==> src/rtl/cnt_pkg.sv <==
// cnt_pkg: shared types and constants for the counter capture controller
package cnt_pkg;
  typedef enum logic [1:0] {IDLE, ARMED, RUN} state_e;
  localparam int EDGE_RISE = 0;
  localparam int EDGE_FALL = 1;
  localparam int EDGE_BOTH = 2;
  localparam int CNT_WIDTH_DEF = 8;
endpackage

==> src/rtl/evt_sync_edge.sv <==
// evt_sync_edge: synchronizes the async event pin and emits a registered 1-cycle edge pulse
module evt_sync_edge import cnt_pkg::*; #(
  parameter int SYNC_STAGES = 2,
  parameter int EDGE_SEL = EDGE_RISE
) (
  input  logic clk_i,
  input  logic rst_i,
  input  logic evt_i,
  output logic evt_edge_o
);
  logic [SYNC_STAGES-1:0] sync_q;
  logic hist_q, edge_q, rise, fall, edge_d;
  assign rise = sync_q[SYNC_STAGES-1] & ~hist_q;
  assign fall = ~sync_q[SYNC_STAGES-1] & hist_q;
  assign edge_d = (EDGE_SEL == EDGE_BOTH) ? (rise | fall) : (EDGE_SEL == EDGE_FALL) ? fall : rise;
  assign evt_edge_o = edge_q;
  always_ff @(posedge clk_i) begin
    if (rst_i) begin
      sync_q <= '0;
      hist_q <= 1'b0;
      edge_q <= 1'b0;
    end else begin
      sync_q <= {sync_q[SYNC_STAGES-2:0], evt_i};
      hist_q <= sync_q[SYNC_STAGES-1];
      edge_q <= edge_d;
    end
  end
endmodule

==> src/rtl/cnt_capture_ctrl.sv <==
// cnt_capture_ctrl: arms the counter on qualified event edges and captures the count into a 1-entry slot
module cnt_capture_ctrl import cnt_pkg::*; #(
  parameter int CNT_WIDTH = CNT_WIDTH_DEF,
  parameter int SYNC_STAGES = 2,
  parameter int EDGE_SEL = EDGE_RISE
) (
  input  logic                 clk_i,
  input  logic                 rst_i,
  input  logic                 arm_i,
  input  logic                 evt_i,
  input  logic [CNT_WIDTH-1:0] cnt_i,
  input  logic                 ovf_i,
  output logic                 cnt_en_o,
  output logic                 cnt_clr_o,
  output logic [CNT_WIDTH-1:0] cap_data_o,
  output logic                 cap_ovf_o,
  output logic                 cap_valid_o,
  input  logic                 cap_ready_i,
  output logic                 busy_o,
  output logic                 lost_o
);
  state_e state_q, state_d;
  logic [CNT_WIDTH-1:0] data_q, data_d;
  logic ovf_q, ovf_d, valid_q, valid_d, lost_q, lost_d;
  logic evt_edge, en, clr, cap, load, arm_start;
  evt_sync_edge #(.SYNC_STAGES(SYNC_STAGES), .EDGE_SEL(EDGE_SEL)) u_sync (
    .clk_i(clk_i),
    .rst_i(rst_i),
    .evt_i(evt_i),
    .evt_edge_o(evt_edge)
  );
  always_comb begin
    state_d = state_q;
    en = 1'b0;
    clr = 1'b0;
    cap = 1'b0;
    case (state_q)
      IDLE: if (arm_i) begin
        state_d = ARMED;
        clr = 1'b1;
      end
      ARMED: if (!arm_i) state_d = IDLE;
        else if (evt_edge) begin
          state_d = RUN;
          clr = 1'b1;
        end
      RUN: if (!arm_i) state_d = IDLE;
        else begin
          en = 1'b1;
          clr = evt_edge;
          cap = evt_edge;
        end
      default: state_d = IDLE;
    endcase
  end
  // A capture lands if the slot is empty or is being drained in the same cycle.
  assign arm_start = (state_q == IDLE) & arm_i;
  assign load = cap & (~valid_q | cap_ready_i);
  assign valid_d = load | (valid_q & ~cap_ready_i);
  assign data_d = load ? cnt_i : data_q;
  assign ovf_d = load ? ovf_i : ovf_q;
  assign lost_d = arm_start ? 1'b0 : lost_q | (cap & valid_q & ~cap_ready_i);
  always_ff @(posedge clk_i) begin
    if (rst_i) begin
      state_q <= IDLE;
      data_q <= '0;
      ovf_q <= 1'b0;
      valid_q <= 1'b0;
      lost_q <= 1'b0;
    end else begin
      state_q <= state_d;
      data_q <= data_d;
      ovf_q <= ovf_d;
      valid_q <= valid_d;
      lost_q <= lost_d;
    end
  end
  assign cnt_en_o = en & ~rst_i;
  assign cnt_clr_o = clr & ~rst_i;
  assign cap_data_o = data_q;
  assign cap_ovf_o = ovf_q;
  assign cap_valid_o = valid_q;
  assign busy_o = state_q != IDLE;
  assign lost_o = lost_q;
endmodule

==> config.mk <==
export PLATFORM = asap7
export DESIGN_NAME = cnt_capture_ctrl
export DESIGN_NICKNAME = d
export VERILOG_FILES = /design/src/rtl/cnt_pkg.sv /design/src/rtl/evt_sync_edge.sv /design/src/rtl/cnt_capture_ctrl.sv
export SDC_FILE = /design/constraint.sdc
export NUM_CORES = 1
export LEC_CHECK = 0
export BUFFER_PORTS_ARGS = -buffer_cell BUFx2_ASAP7_75t_R
export CORE_MARGIN = 1
export CORE_UTILIZATION = 40
export CORNER = TC
export CTS_CLUSTER_DIAMETER = 8
export DETAILED_ROUTE_END_ITERATION = 6
export PLACE_DENSITY = 0.73
export REMOVE_ABC_BUFFERS = 1
export SETUP_SLACK_MARGIN = 40.0
export SYNTH_ARGS = -nofsm -noshare
export SYNTH_HDL_FRONTEND = slang
export SYNTH_SLANG_ARGS = --single-unit
==> constraint.sdc <==
# times in ps, capacitances in fF
create_clock -name clk_i -period 663 [get_ports clk_i]
set_clock_uncertainty 15 [all_clocks]
set_input_delay 132.6 -clock clk_i [delete_from_list [all_inputs] [get_ports clk_i]]
set_output_delay 132.6 -clock clk_i [all_outputs]
set_load 1 [all_outputs]
==> metrics.txt, run 1 <==
setup TNS 0 ps; critical path type in -> out; beginning of the worst hold path u_sync.sync_q[0]; Post-synth ARST share 0; most area-consuming cells after synthesis DFFHQNx1 (49%), OA211x2 (11%), NAND2x1 (7.7%), INVx1 (6.5%), AND2x2 (5.2%); number of port buffers 27; Rows 18; clock-pin transition on the worst setup and hold timing paths 32 ps; dpl cell area ~13 µm²; Syn-to-layout area delta 27.69%; Longest Clk Path Bufs 2; DR DRC count 0; Util after Layout 0.5374; Routed Antenna Nets 0; hold crit path type reg -> reg; static leakage 12.02 nW; die area slightly below 50 µm²; total track usage 0.04327; Post-CTS Setup Inserts 0; Req. time, crit path a little over 500 ps; Ports 28; Avg WL per Cell 1.203 µm; Crit path arrival time 266 ps; clock group share of total power 0.381; Final setup violation count 0; Tmin final 413.7 ps; die height approximately 7 µm; most common library cells after synthesis DFFHQNx1 (17), INVx1 (15), OA211x2 (10), NAND2x1 (9), AND2x2 (6); synthesized flop and latch total 17; # clock sinks 17; hold depth 1; CTS tree built; reg-to-reg endpoint cap_ovf_o; R2R Path Start state_q[0]; WL M4 roughly 17 µm; Switching Fraction 0.2106; flop2flop setup slack slightly below 400 ps; Min-Delay Endpoint u_sync.sync_q[1]; Initial Util 0.4209; unrepaired setup endpoints after global routing false; largest net degree at the start of global routing 18; diode count 0; Post-Syn Area per Cell 0.1355 µm²; global-route wire length before repair between 200 and 300 µm; Comb power frac 0.059; final net count 117; worst r2r path cells 4; DR WL M3 65 µm; initial DRC count 29; Seq/Total Area, Yosys 0.4878; Rel. slew slack 0.5803; gpl congestion 0.4958; Main synth FF type DFFHQNx1; Final Cell Area 12.98 µm²; Overflow after GRT 0; Yosys top cell by area DFFHQNx1; top cell type's share of synthesized area 0.4878; Hold Vio Cnt, Final 0; Worst setup EP type primary output; sequential power share 0.560; Tot Pwr 0.05477 mW; startpoint class of the critical path primary input; Hold-fix buffers, CTS 0; # resized after CTS 0; Slew Limit Fails 0; Power Internal 0.04323 mW; most common cell in the netlist DFFHQNx1; Die Wd 7.040 µm; Final Cycle Share 0.6239; Max Fclk ~2.4 GHz; clock latency at the later pin of the worst-skew pair 45 ps; Yosys cell types 18; core area roughly 24 µm²; Root Buffer BUFx2; htree depth 1; Max Cap Viol 0; sequential cell area 4.957 µm²; maximum vdd ir drop 0.001607 V; status finished clean; Routed Wire Length around 170 µm; Syn Inst Count 75; final HPWL from detailed placement 131.5 µm; area used by multi-input combinational logic around 3.9 µm²; TritonCTS Buffers 3; TritonRoute pass-1 iters 2; Yosys warnings 1; fill cell count 140; vias per inst approximately 5; worst-margin pin slew 134.3 ps; Max Fanout on Critical Path 12; total vias in the final route 692; vias in the first global route around 680; Cell Area, Synth 10.16 µm²; power density over the cells 4221 mW/mm²; share of cells above drive strength 1 0.5000; M2 wire length 67 µm; sw power 0.01153 mW
[power groups by stage]
stage	Combinational, mW	Sequential [mW]	Clock [mW]
finish	0.00325	0.0307	0.0209
CTS	0.00327	0.0307	0.0208
global placement	0.00324	0.0320	0
detailed placement	0.00326	0.0320	0
floorplan	0.00138	0.0320	0
global route	0.00340	0.0307	0.0216
[layout make-up]
type / count / share of cell area
clock buffers: 4 / 0.03258
inverters: 15 / 0.05056
well taps: 36 / 0.08090
repair buffers: 27 / 0.1517
multi-input cells: 39 / 0.3022
flip-flops and latches: 17 / 0.3820
[worst max path at each step]
| stage | to | startpoint | slack, ps | cells after the start |
|---|---|---|---|---|
| 2_1_floorplan | cnt_clr_o | rst_i | 307 | 3 |
| 3_3_place_gp | cnt_en_o | rst_i | 250 | 5 |
| 3_5_place_dp | cnt_en_o | rst_i | 250 | 5 |
| 4_1_cts | cnt_en_o | rst_i | 250 | 5 |
| 5_1_grt | cnt_en_o | rst_i | 245 | 5 |
| 6_report | cnt_en_o | rst_i | 249 | 5 |
[worst max-delay path: stages]
cell	delay, ps
BUFx2	22
INVx1	36
AND2x2	35
AND2x2	20
BUFx2	18
[cells by family (layout without fill, tap and decap cells)]
group | after synthesis | count (layout) | synth area share
AND/OR/NAND/NOR | 24 | 24 | 0.2138
buffers and inverters | 19 | 46 | 0.1263
AO/OA/AOI/OAI | 14 | 14 | 0.1578
flip-flops | 17 | 17 | 0.4878
adder cells (fa/ha/maj) | 1 | 1 | 0.01435
[registers in the layout, summed over array words and instances, names as in the netlist]
name,count
state_q,2
lost_o,1
u_sync.evt_edge_o,1
u_sync.hist_q,1
cap_ovf_o,1
cap_valid_o,1
u_sync.sync_q,2
cap_data_o,8
[through the flow]
step	hold WS (ps)	instances	worst slack, ps
CTS	35.20	138	249.7
finish	34.83	138	249.3
floorplan	32.69	71	307.0
global placement	34.44	134	250.4
global route	36.54	138	244.5
detailed placement	35.86	134	249.6
[placed cells by master, fill, tap and decap left out]
| cell | Yosys | final |
|---|---|---|
| INVx1 | 15 | 15 |
| AOI21x1 | 1 | 1 |
| OR2x2 | 1 | 1 |
| BUFx10 | 0 | 1 |
| OAI21x1 | 1 | 1 |
| OR4x1 | 1 | 1 |
| MAJx3 | 1 | 1 |
| AND2x2 | 6 | 6 |
| BUFx2 | 1 | 30 |
| AND5x1 | 1 | 1 |
| OA21x2 | 2 | 2 |
| NOR2x1 | 4 | 4 |
| NAND2x1 | 9 | 9 |
| OA211x2 | 10 | 10 |
| OR5x1 | 1 | 1 |
| DFFHQNx1 | 17 | 17 |
| AND3x1 | 1 | 1 |
[routing by layer]
metal / vias to the layer above / global-route usage / share of wire
M3: 40 / 0.05995 / 0.39
M4: 17 / 0.02671 / 0.10
M5: 0 / 0.03754 / 0.090
M1: 293 / - / -
M2: 342 / 0.09549 / 0.40
M6: 0 / 0 / 0
M7: - / 0 / 0
Power figures use the tool's default switching activity.
==> inputs of run 2 (changes only) <==
clock period = 390 ps   (was 663 ps; I/O delays follow)
==> metrics.txt, run 2 (synthesis gave the netlist of run 1 again) <==
status finished clean; R2R Path Start state_q[0]; Rel. slew slack 0.5594; fill cell count approximately 140; TritonCTS Buffers 3; Root Buffer BUFx2; gpl congestion between 0.4 and 0.5; Ports 28; Routed Antenna Nets 0; largest net degree at the start of global routing 18; critical path launch point rst_i; # resized after CTS 0; critical path type in -> out; clock-pin transition on the worst setup and hold timing paths 29 ps; total track usage 0.04371; vias per inst 5.036; hold crit path type in -> reg; Max Fclk 3.285 GHz; Final Cycle Share 0.7806; startpoint class of the critical path primary input; worst-margin pin slew roughly 140 ps; flop2flop setup slack 114 ps; vias in the first global route 712; Tmin final 304.4 ps; worst r2r path cells 4; htree depth 1; Routed Wire Length 161 µm; Slew Limit Fails 0; DR DRC count 0; TritonRoute pass-1 iters 2; Max Fanout on Critical Path 12; number of port buffers 27; Req. time, crit path about 300 ps; WHS slightly below 30 ps; Avg WL per Cell 1.167 µm; Worst setup EP type primary output; Overflow after GRT 0; Tot Pwr 0.08377 mW; # clock sinks 17; Syn-to-layout area delta 26.40%; diode count 0; share of cells above drive strength 1 0.5000; Max Cap Viol 0; power density over the cells 6522 mW/mm²; CP endpoint cnt_en_o; core area 24.14 µm²; maximum vdd ir drop 0.002869 V; total vias in the final route 695; static leakage 11.78 nW; Final setup violation count 0; Initial Util 0.4209; final net count around 120; clock latency at the later pin of the worst-skew pair 44 ps; die area 49.56 µm²; Hold-fix buffers, CTS 0; Rows 18; Post-CTS Setup Inserts 0; initial DRC count 3; max FFs per register 8; most frequent cells in the layout BUFx2 (31), DFFHQNx1 (17), INVx1 (15); Die Wd 7.040 µm; sequential cell area a little under 5 µm²; commonest non-fill, non-tap cell in the layout BUFx2; die height between 7 and 8 µm; unrepaired setup endpoints after global routing false; reg-to-reg endpoint cap_data_o[5]; global-route wire length before repair 281 µm; final HPWL from detailed placement 127.9 µm; CTS tree built; Longest Clk Path Bufs 2; setup TNS 0 ps; Hold Vio Cnt, Final 0; area used by multi-input combinational logic 3.922 µm²; Crit path arrival time roughly 210 ps
-- run 2: cell count changes in the layout (fill, tap and decap cells not counted) --
cell and change:
BUFx2 +1, BUFx10 -1
-- run 2: routing by layer --
layer	GRT usage	routed length [µm]
M7	0	0
M6	0	0
M5	0.03072	13
M4	0.02922	17
M3	0.06888	65
M2	0.09105	65
-- run 2: worst max-delay path, cell delays in order --
cell and delay [ps]:
BUFx2 22, INVx1 36, AND2x2 35, AND2x2 20, BUFx2 18
-- run 2: area by class of cell --
type	count	share of cell area
Sequential cell	17	0.3859
Multi-Input combinational cell	39	0.3053
Inverter	15	0.05108
Clock buffer	4	0.02270
Tap cell	36	0.08173
Timing Repair Buffer	27	0.1532
-- run 2: worst min-delay path by stage --
stage / to / cells after the start / slack, ps / start
final: cap_valid_o / 2 / 30 / rst_i
after global placement: u_sync.sync_q[1] / 1 / 34 / u_sync.sync_q[0]
after floorplan: u_sync.sync_q[1] / 1 / 33 / u_sync.sync_q[0]
after detailed placement: u_sync.sync_q[1] / 1 / 35 / u_sync.sync_q[0]
after global routing: cap_valid_o / 2 / 30 / rst_i
after CTS: cap_valid_o / 2 / 30 / rst_i
-- run 2: through the flow --
stage	cell area [µm²]	setup WS, ps	utilization	instances
floorplan	9.535	124.0	-	71
global placement	12.55	86.87	0.5199	134
detailed placement	12.55	85.77	0.5199	134
CTS	12.85	86.08	0.5320	138
global route	12.85	79.63	0.5320	138
finish	12.85	85.57	0.5320	138
-- run 2: report_power, final --
| group | total, mW | switching (mW) | internal [mW] |
|---|---|---|---|
| Sequential | 0.0522 | 0.000451 | 0.0517 |
| Clock | 0.0261 | 0.0156 | 0.0105 |
| Combinational | 0.00551 | 0.00237 | 0.00313 |
| Total | 0.0838 | 0.0184 | 0.0653 |
